`src/rtl/periph_bcd_feeder_pkg.sv`:
```
// Shared constants and the double-dabble step function for the BCD feeder.
// The feeder writes converted digits into the seven-segment peripheral.
package periph_bcd_feeder_pkg;

  localparam int PERIPH_DATA_WIDTH    = 8;
  localparam int PERIPH_ADDR_WIDTH    = 8;
  localparam int PERIPH_7SEG_DIG_BASE = 4;

  localparam logic [3:0] BCD_BLANK = 4'hF;

  localparam logic [2:0] FEED_IDLE = 3'd0;
  localparam logic [2:0] FEED_CONV = 3'd1;
  localparam logic [2:0] FEED_WR   = 3'd2;
  localparam logic [2:0] FEED_GAP  = 3'd3;
  localparam logic [2:0] FEED_DONE = 3'd4;

  // One shift-add-3 iteration: adjust the four BCD nibbles held in [31:16],
  // then shift the whole BCD:binary register left by one bit.
  function automatic logic [31:0] dd_step(input logic [31:0] sr);
    logic [31:0] t;
    t = sr;
    for (int i = 0; i < 4; i++) begin
      if (t[16+4*i +: 4] >= 4'd5) begin
        t[16+4*i +: 4] = t[16+4*i +: 4] + 4'd3;
      end
    end
    return {t[30:0], 1'b0};
  endfunction

endpackage

```
`src/rtl/periph_bcd_feeder_bcd_double_dabble.sv`:
```
// Serial 16-bit binary to 4-digit BCD converter, one double-dabble step per cycle.
// valid pulses for one cycle once bcd holds the finished result.
module bcd_double_dabble
  import periph_bcd_feeder_pkg::*;
(
  input  logic        clk,
  input  logic        rst,
  input  logic        start,
  input  logic [15:0] bin,
  output logic        busy,
  output logic        valid,
  output logic [15:0] bcd
);

  logic [31:0] sr_q, sr_d;
  logic [3:0]  cnt_q, cnt_d;
  logic        busy_q, busy_d;
  logic        valid_q, valid_d;

  // The first step is folded into the load so the full 16 steps finish
  // 16 cycles after start, with valid landing in the 16th cycle.
  always_comb begin
    sr_d    = sr_q;
    cnt_d   = cnt_q;
    busy_d  = busy_q;
    valid_d = 1'b0;
    if (start) begin
      sr_d   = dd_step({16'h0000, bin});
      cnt_d  = 4'd15;
      busy_d = 1'b1;
    end else if (busy_q) begin
      sr_d  = dd_step(sr_q);
      cnt_d = cnt_q - 4'd1;
      if (cnt_q == 4'd1) begin
        busy_d  = 1'b0;
        valid_d = 1'b1;
      end
    end
  end

  always_ff @(posedge clk) begin
    if (rst) begin
      sr_q    <= '0;
      cnt_q   <= '0;
      busy_q  <= 1'b0;
      valid_q <= 1'b0;
    end else begin
      sr_q    <= sr_d;
      cnt_q   <= cnt_d;
      busy_q  <= busy_d;
      valid_q <= valid_d;
    end
  end

  assign busy  = busy_q;
  assign valid = valid_q;
  assign bcd   = sr_q[31:16];

endmodule

```
`src/rtl/periph_bcd_feeder.sv`:
```
// Bus master that converts a binary value to BCD and writes the four digits
// into the seven-segment peripheral's digit registers.
module periph_bcd_feeder
  import periph_bcd_feeder_pkg::*;
#(
  parameter int DATA_WIDTH = PERIPH_DATA_WIDTH,
  parameter int ADDR_WIDTH = PERIPH_ADDR_WIDTH,
  parameter int DIG_BASE   = PERIPH_7SEG_DIG_BASE,
  parameter int TIMEOUT    = 15
) (
  input  logic                  clk,
  input  logic                  rst,
  input  logic [15:0]           value,
  input  logic                  value_valid,
  output logic                  busy,
  output logic                  done,
  output logic                  err,
  output logic                  ovf,
  output logic [ADDR_WIDTH-1:0] bus_addr,
  output logic [DATA_WIDTH-1:0] bus_data,
  output logic                  bus_write,
  output logic                  bus_read,
  input  logic                  bus_ready
);

  logic [2:0]  state_q, state_d;
  logic [1:0]  digit_q, digit_d;
  logic [7:0]  wait_q, wait_d;
  logic        err_q, err_d;
  logic        ovf_q, ovf_d;
  logic        dd_start;
  logic        dd_busy;
  logic        dd_valid;
  logic [15:0] dd_bcd;
  logic [15:0] bcd_shifted;
  logic [3:0]  digit_val;

  bcd_double_dabble u_dd (
    .clk   (clk),
    .rst   (rst),
    .start (dd_start),
    .bin   (value),
    .busy  (dd_busy),
    .valid (dd_valid),
    .bcd   (dd_bcd)
  );

  always_comb begin
    state_d  = state_q;
    digit_d  = digit_q;
    wait_d   = wait_q;
    err_d    = 1'b0;
    ovf_d    = ovf_q;
    dd_start = 1'b0;
    case (state_q)
      FEED_IDLE: begin
        if (value_valid) begin
          dd_start = 1'b1;
          ovf_d    = (value > 16'd9999);
          digit_d  = 2'd0;
          state_d  = FEED_CONV;
        end
      end
      FEED_CONV: begin
        if (dd_valid && !dd_busy) begin
          wait_d  = 8'd0;
          state_d = FEED_WR;
        end
      end
      FEED_WR: begin
        if (bus_ready) begin
          state_d = FEED_GAP;
        end else if (wait_q == 8'(TIMEOUT - 1)) begin
          err_d   = 1'b1;
          state_d = FEED_IDLE;
        end else begin
          wait_d = wait_q + 8'd1;
        end
      end
      FEED_GAP: begin
        if (digit_q == 2'd3) begin
          state_d = FEED_DONE;
        end else begin
          digit_d = digit_q + 2'd1;
          wait_d  = 8'd0;
          state_d = FEED_WR;
        end
      end
      FEED_DONE: state_d = FEED_IDLE;
      default:   state_d = FEED_IDLE;
    endcase
  end

  always_ff @(posedge clk) begin
    if (rst) begin
      state_q <= FEED_IDLE;
      digit_q <= '0;
      wait_q  <= '0;
      err_q   <= 1'b0;
      ovf_q   <= 1'b0;
    end else begin
      state_q <= state_d;
      digit_q <= digit_d;
      wait_q  <= wait_d;
      err_q   <= err_d;
      ovf_q   <= ovf_d;
    end
  end

  // Digit 0 is the thousands nibble; overflowed values show the blank pattern.
  assign bcd_shifted = dd_bcd >> {2'd3 - digit_q, 2'b00};
  assign digit_val   = ovf_q ? BCD_BLANK : bcd_shifted[3:0];

  always_comb begin
    bus_addr = '0;
    bus_data = '0;
    if (state_q == FEED_WR) begin
      bus_addr      = ADDR_WIDTH'(DIG_BASE) + ADDR_WIDTH'(digit_q);
      bus_data[3:0] = digit_val;
    end
  end

  assign bus_write = (state_q == FEED_WR);
  assign bus_read  = 1'b0;
  assign busy      = (state_q == FEED_CONV) || (state_q == FEED_WR) || (state_q == FEED_GAP);
  assign done      = (state_q == FEED_DONE);
  assign err       = err_q;
  assign ovf       = ovf_q;

endmodule

```
`config.mk`:
```
export PLATFORM = asap7
export DESIGN_NAME = periph_bcd_feeder
export DESIGN_NICKNAME = d
export VERILOG_FILES = /design/src/rtl/periph_bcd_feeder_pkg.sv /design/src/rtl/periph_bcd_feeder_bcd_double_dabble.sv /design/src/rtl/periph_bcd_feeder.sv
export SDC_FILE = /design/constraint.sdc
export NUM_CORES = 1
export LEC_CHECK = 0
export BUFFER_PORTS_ARGS = -buffer_cell BUFx2_ASAP7_75t_R
export CORE_ASPECT_RATIO = 2
export CORE_MARGIN = 1
export CORE_UTILIZATION = 64
export CORNER = BC
export DETAILED_ROUTE_END_ITERATION = 8
export PLACE_DENSITY = 0.95
export SLEW_MARGIN = 20
export SYNTH_ARGS = -nofsm -noshare
export SYNTH_HDL_FRONTEND = slang
export SYNTH_HIERARCHICAL = 1
export SYNTH_MINIMUM_KEEP_SIZE = 0
export SYNTH_SLANG_ARGS = --single-unit
```
`constraint.sdc`:
```
# times in ps, capacitances in fF
create_clock -name clk -period 280 [get_ports clk]
set_input_delay 14 -clock clk [delete_from_list [all_inputs] [get_ports clk]]
set_output_delay 14 -clock clk [all_outputs]
set_load 2 [all_outputs]
```
Word level (Yosys, flattened, before mapping):

Index checks and enable logic that the tools add are counted.

* bits in registers: 52
* input port bits: 20
* output and inout bits: 22
* logic and storage cells: 87

* $add $sub $neg: 9
* $lt $le $gt $ge: 5
* equal/unequal tests: 13
* shift operators: 1
* mux-type cells: 32
* bitwise logic cells: 2
* reduce and logical (&&, ||, !) cells: 15

Operator list (count)
* $mux 17: 2
* $mux 4: 8
* $mux 8: 4
* $pmux 8 s3: 1
* $mux 3: 6
* $ge 4x3->1 const B: 4
* $gt 16x14->1 const B: 1
* $shr 16x4->4: 1
* $add 4x2->4 const B: 3
* $pmux 3 s4: 1
* $ne 2x2->1 const B: 5
* $add 8x1->8 const B: 1
* $eq 8x4->1 const B: 1
* $mux 1: 7
* $eq 3x2->1 const B: 2
* $reduce_and 3->1: 2
* $reduce_or 3->1: 2
* $reduce_and 5->1: 1
* $add 3x2->4 const A: 1
* $eq 4x1->1 const B: 1
* $mux 2: 2
* $pmux 2 s2: 1
* $reduce_bool 2->1: 2
* $sub 4x1->4 const B: 1
* other kinds (15): 17

Longest topological paths before layout:

* depth after elaboration: 4
* mapped depth: 8
* mapped depth without buffers: 6

By module:

Netlist, hierarchy kept.

Modules (own cells, without submodules)
* bcd_double_dabble: times used 1, cells each 247, area an instance 29.641 sq um
* periph_bcd_feeder: times used 1, cells each 164, area an instance 17.773 sq um

Worst setup path before layout:

Ideal clock, no wire load.

* kind: reg2reg
* start point: reg u_dd.busy_q (netlist: u_dd/busy)
* end point: reg wait_q[2]
* arrival time: 181.1 ps
* required time: 269.9 ps
* setup slack: 88.8 ps
* stages on the path, launching flop included: 9
* clock period less this slack: 191.2 ps
* cell sequence: DFFHQNx1 > INVx1 > BUFx3 > BUFx6f > INVx1 > AO31x2 > AND3x1 > AOI21x1 > OA211x2

* longest elaborated chain between the ends: 4

Ends and longest elaborated chain
* from (decl): line periph_bcd_feeder_bcd_double_dabble.sv:17 `logic busy_q, busy_d;`
* from (signal assigned): line periph_bcd_feeder_bcd_double_dabble.sv:50 `busy_q <= busy_d;`
* $logic_not 1->1: line periph_bcd_feeder.sv:65 `if (dd_valid && !dd_busy) begin`
* $logic_and 1x1->1: line periph_bcd_feeder.sv:65
* $ne 2x2->1 (no line)
* $reduce_and 5->1 (no line)
* to (signal assigned): line periph_bcd_feeder.sv:104 `wait_q <= wait_d;`
* to (decl): line periph_bcd_feeder.sv:28 `logic [7:0] wait_q, wait_d;`

No other way between the ends.
A chain may end at the register's enable or synchronous reset.

Worst setup path in the final report:

* start point: reg state_q[2]
* end point: out bus_data[2]

* longest elaborated chain between the ends: 2

Ends and longest elaborated chain
* from (decl): line periph_bcd_feeder.sv:26 `logic [2:0] state_q, state_d;`
* from (signal assigned): line periph_bcd_feeder.sv:102 `state_q <= state_d;`
* $eq 3x2->1: line periph_bcd_feeder.sv:117 `if (state_q == FEED_WR) begin`
* $mux 4: line periph_bcd_feeder.sv:117
* to (decl): line periph_bcd_feeder.sv:20 `output logic [DATA_WIDTH-1:0] bus_data,`

No other way between the ends.

==> metrics.csv <==
metric,value,unit
# H-tree levels,2,
cell area power density,12800,nW/um2
num rows,44,
post-route design area,50.9,um2
Worst VDD drop,0.00296,V
Post-synth top cells,"DFFHQNx1, INVx1, BUFx2",
drt first pass iters,4,
number of fill cells,363,
maxcap violations,0,
Die Height,14.2,um
busiest grt layer,M3,
clock-pin slew on the worst setup and hold paths,22,ps
crit path launch type,register,
"Area growth, synth to finish",7.41,%
Initial Utilization,66.0,%
PostCTS Resize Cnt,0,
DRT antenna net count,0,
top-count cell post-synth,DFFHQNx1,
GRT Total Usage,10.0,%
status,completed,
asr flop ratio synth,0,%
RSZ-0062 raised after global routing,false,
Pwr Total,0.650,mW
DRT iter0 DRCs,86,
final WL,905,um
GRT M3 Usage,24.9,%
Cell Count Post-Placement,492,
"Seq/Total Area, Yosys",32.0,%
period utilization,84.5,%
CTS tree,done,
pre-CTS WS,65.3,ps
Sink Count,52,
fin worst setup slack,43.5,ps
cts bufs inserted,5,
# setup viols final,0,
Synth Flop Type,DFFHQNx1,
GPL Wtd Cong,0.540,
HP Class,input pin to register,
Core ar.,71.9,um2
Die W,8.09,um
Synth area leaders,"DFFHQNx1, AO21x1, OA211x2, BUFx2, AND2x2",
Critical Path RT,266,ps
global routing usage on M4,2.47,%
vias in the first global route,3384,
Ports,42,
Setup Skew,3.47,ps
share of post-route cells with drive strength above 1,40.1,%
grt total ovfl,0,
fin cells,519,
top cell type's share of synthesized area,32.0,%
Worst slew margin,68.3,%
"Avg Cell Area, Syn",0.115,um2
via count,3515,
Syn Inst Count,411,
worst skew pair latency,45,ps
Post-DP Area,48.7,um2
WHS,1.81,ps
Remaining DRCs,0,
Die Area,115,um2
CP max FO,12,
achievable frequency,4.23,GHz
Mapped Area,47.4,um2
"Distinct cells, synth",35,
drt wl/cell,1.74,um
buffer levels on the longest clock path,2,
min cycle time layout,236,ps
largest net degree at the start of global routing,38,
dpl hpwl,654,um
post-synthesis register bit count,52,
routed vias/inst,6.77,
Synth area leader,DFFHQNx1,
Synth Warn #,33,
Root Buffer,BUFx4,
actual slew at the worst max-slew pin,101,ps
Crit. End Element,output port,
first-pass GRT wire length,1490,um
GR Util M2,17.0,%
Final TNS setup,0,ps
Fin. Hold Viols,0,
fin util,70.9,%
number of diodes,0,
WP data arrival,222,ps
Port Buffer Count,31,
critical path class,register to output port,
Nets,450,
Pleak,31.9,nW
max-slew violations,0,
## path summary, 6_finish.rpt
check	startpoint	to	slack (ps)	depth (start not counted)
worst min-delay path	rst	wait_q[5]$_SDFFE_PP0P_	2	3
worst max register to register	state_q[2]$_SDFFE_PP0P_	state_q[0]$_SDFFE_PP0P_	68	6
worst min register to register	wait_q[5]$_SDFFE_PP0P_	wait_q[5]$_SDFFE_PP0P_	46	1
worst max-delay path	state_q[2]$_SDFFE_PP0P_	bus_data[2]	44	5
## timing repair
| action | CTS | global route |
|---|---|---|
| hold endpoints to repair | 20 | 0 |
| hold buffers | 19 | 0 |
| setup buffers | 0 | 0 |
## flip-flops by register name, summed over array words and instances, names as in the netlist
signal      flops
u_dd/sr_q      31
wait_q          8
u_dd/cnt_q      4
state_q         3
digit_q         2
err             1
ovf             1
u_dd/busy       1
u_dd/valid      1
## layer usage
| layer | wire [um] | vias up | part of all wire, % |
|---|---|---|---|
| M1 | - | 1396 | - |
| M2 | 286 | 1901 | 32 |
| M3 | 531 | 188 | 59 |
| M4 | 57 | 30 | 6.3 |
| M5 | 28 | 0 | 3.1 |
| M6 | 0 | 0 | 0 |
| M7 | 0 | - | 0 |
## cell usage in the layout, fill, tap and decap left out, types with 5 or more instances in the layout
cell	instances
INVx1	48
BUFx2	50
NAND2x1	31
AND2x2	32
AND4x1	8
OR3x1	14
AO32x1	6
TIELOx1	10
OA211x2	30
AOI21x1	6
AND3x1	12
BUFx4	5
OR2x2	10
OR4x1	6
DFFHQNx1	52
NOR2x1	12
OA21x2	25
AO21x1	40
## area by class of cell
cell class | count | area (um2) | share of cell area, %
multi-input cells | 255 | 25.6 | 50.2
flip-flops and latches | 52 | 15.2 | 29.8
repair buffers | 54 | 3.99 | 7.84
well taps | 88 | 2.57 | 5.04
inverters | 52 | 2.36 | 4.64
clock buffers | 7 | 0.744 | 1.46
tie cells | 10 | 0.437 | 0.859
clock inverters | 1 | 0.0729 | 0.143
## where the power goes
part           switching, mW  internal, mW
Sequential            0.0194         0.305
Combinational         0.0799        0.0898
Clock                 0.0937        0.0623
## logic make-up (layout without fill, tap and decap cells)
logic type	count (synthesis)	after routing	share of synthesized area, %
AND/OR/NAND/NOR	134	134	25.9
buffers and inverters	103	114	14.0
XOR/XNOR	4	4	1.35
AO/OA/AOI/OAI	117	117	26.7
flip-flops	52	52	32.0
other	1	10	0.0923
## critical path, stage by stage, from the launching register on
cell and delay, ps:
DFFHQNx1 64, INVx1 24, OR3x2 38, INVx3 16, OA21x2 18, BUFx2 15
(Power assumes the default switching activity.)
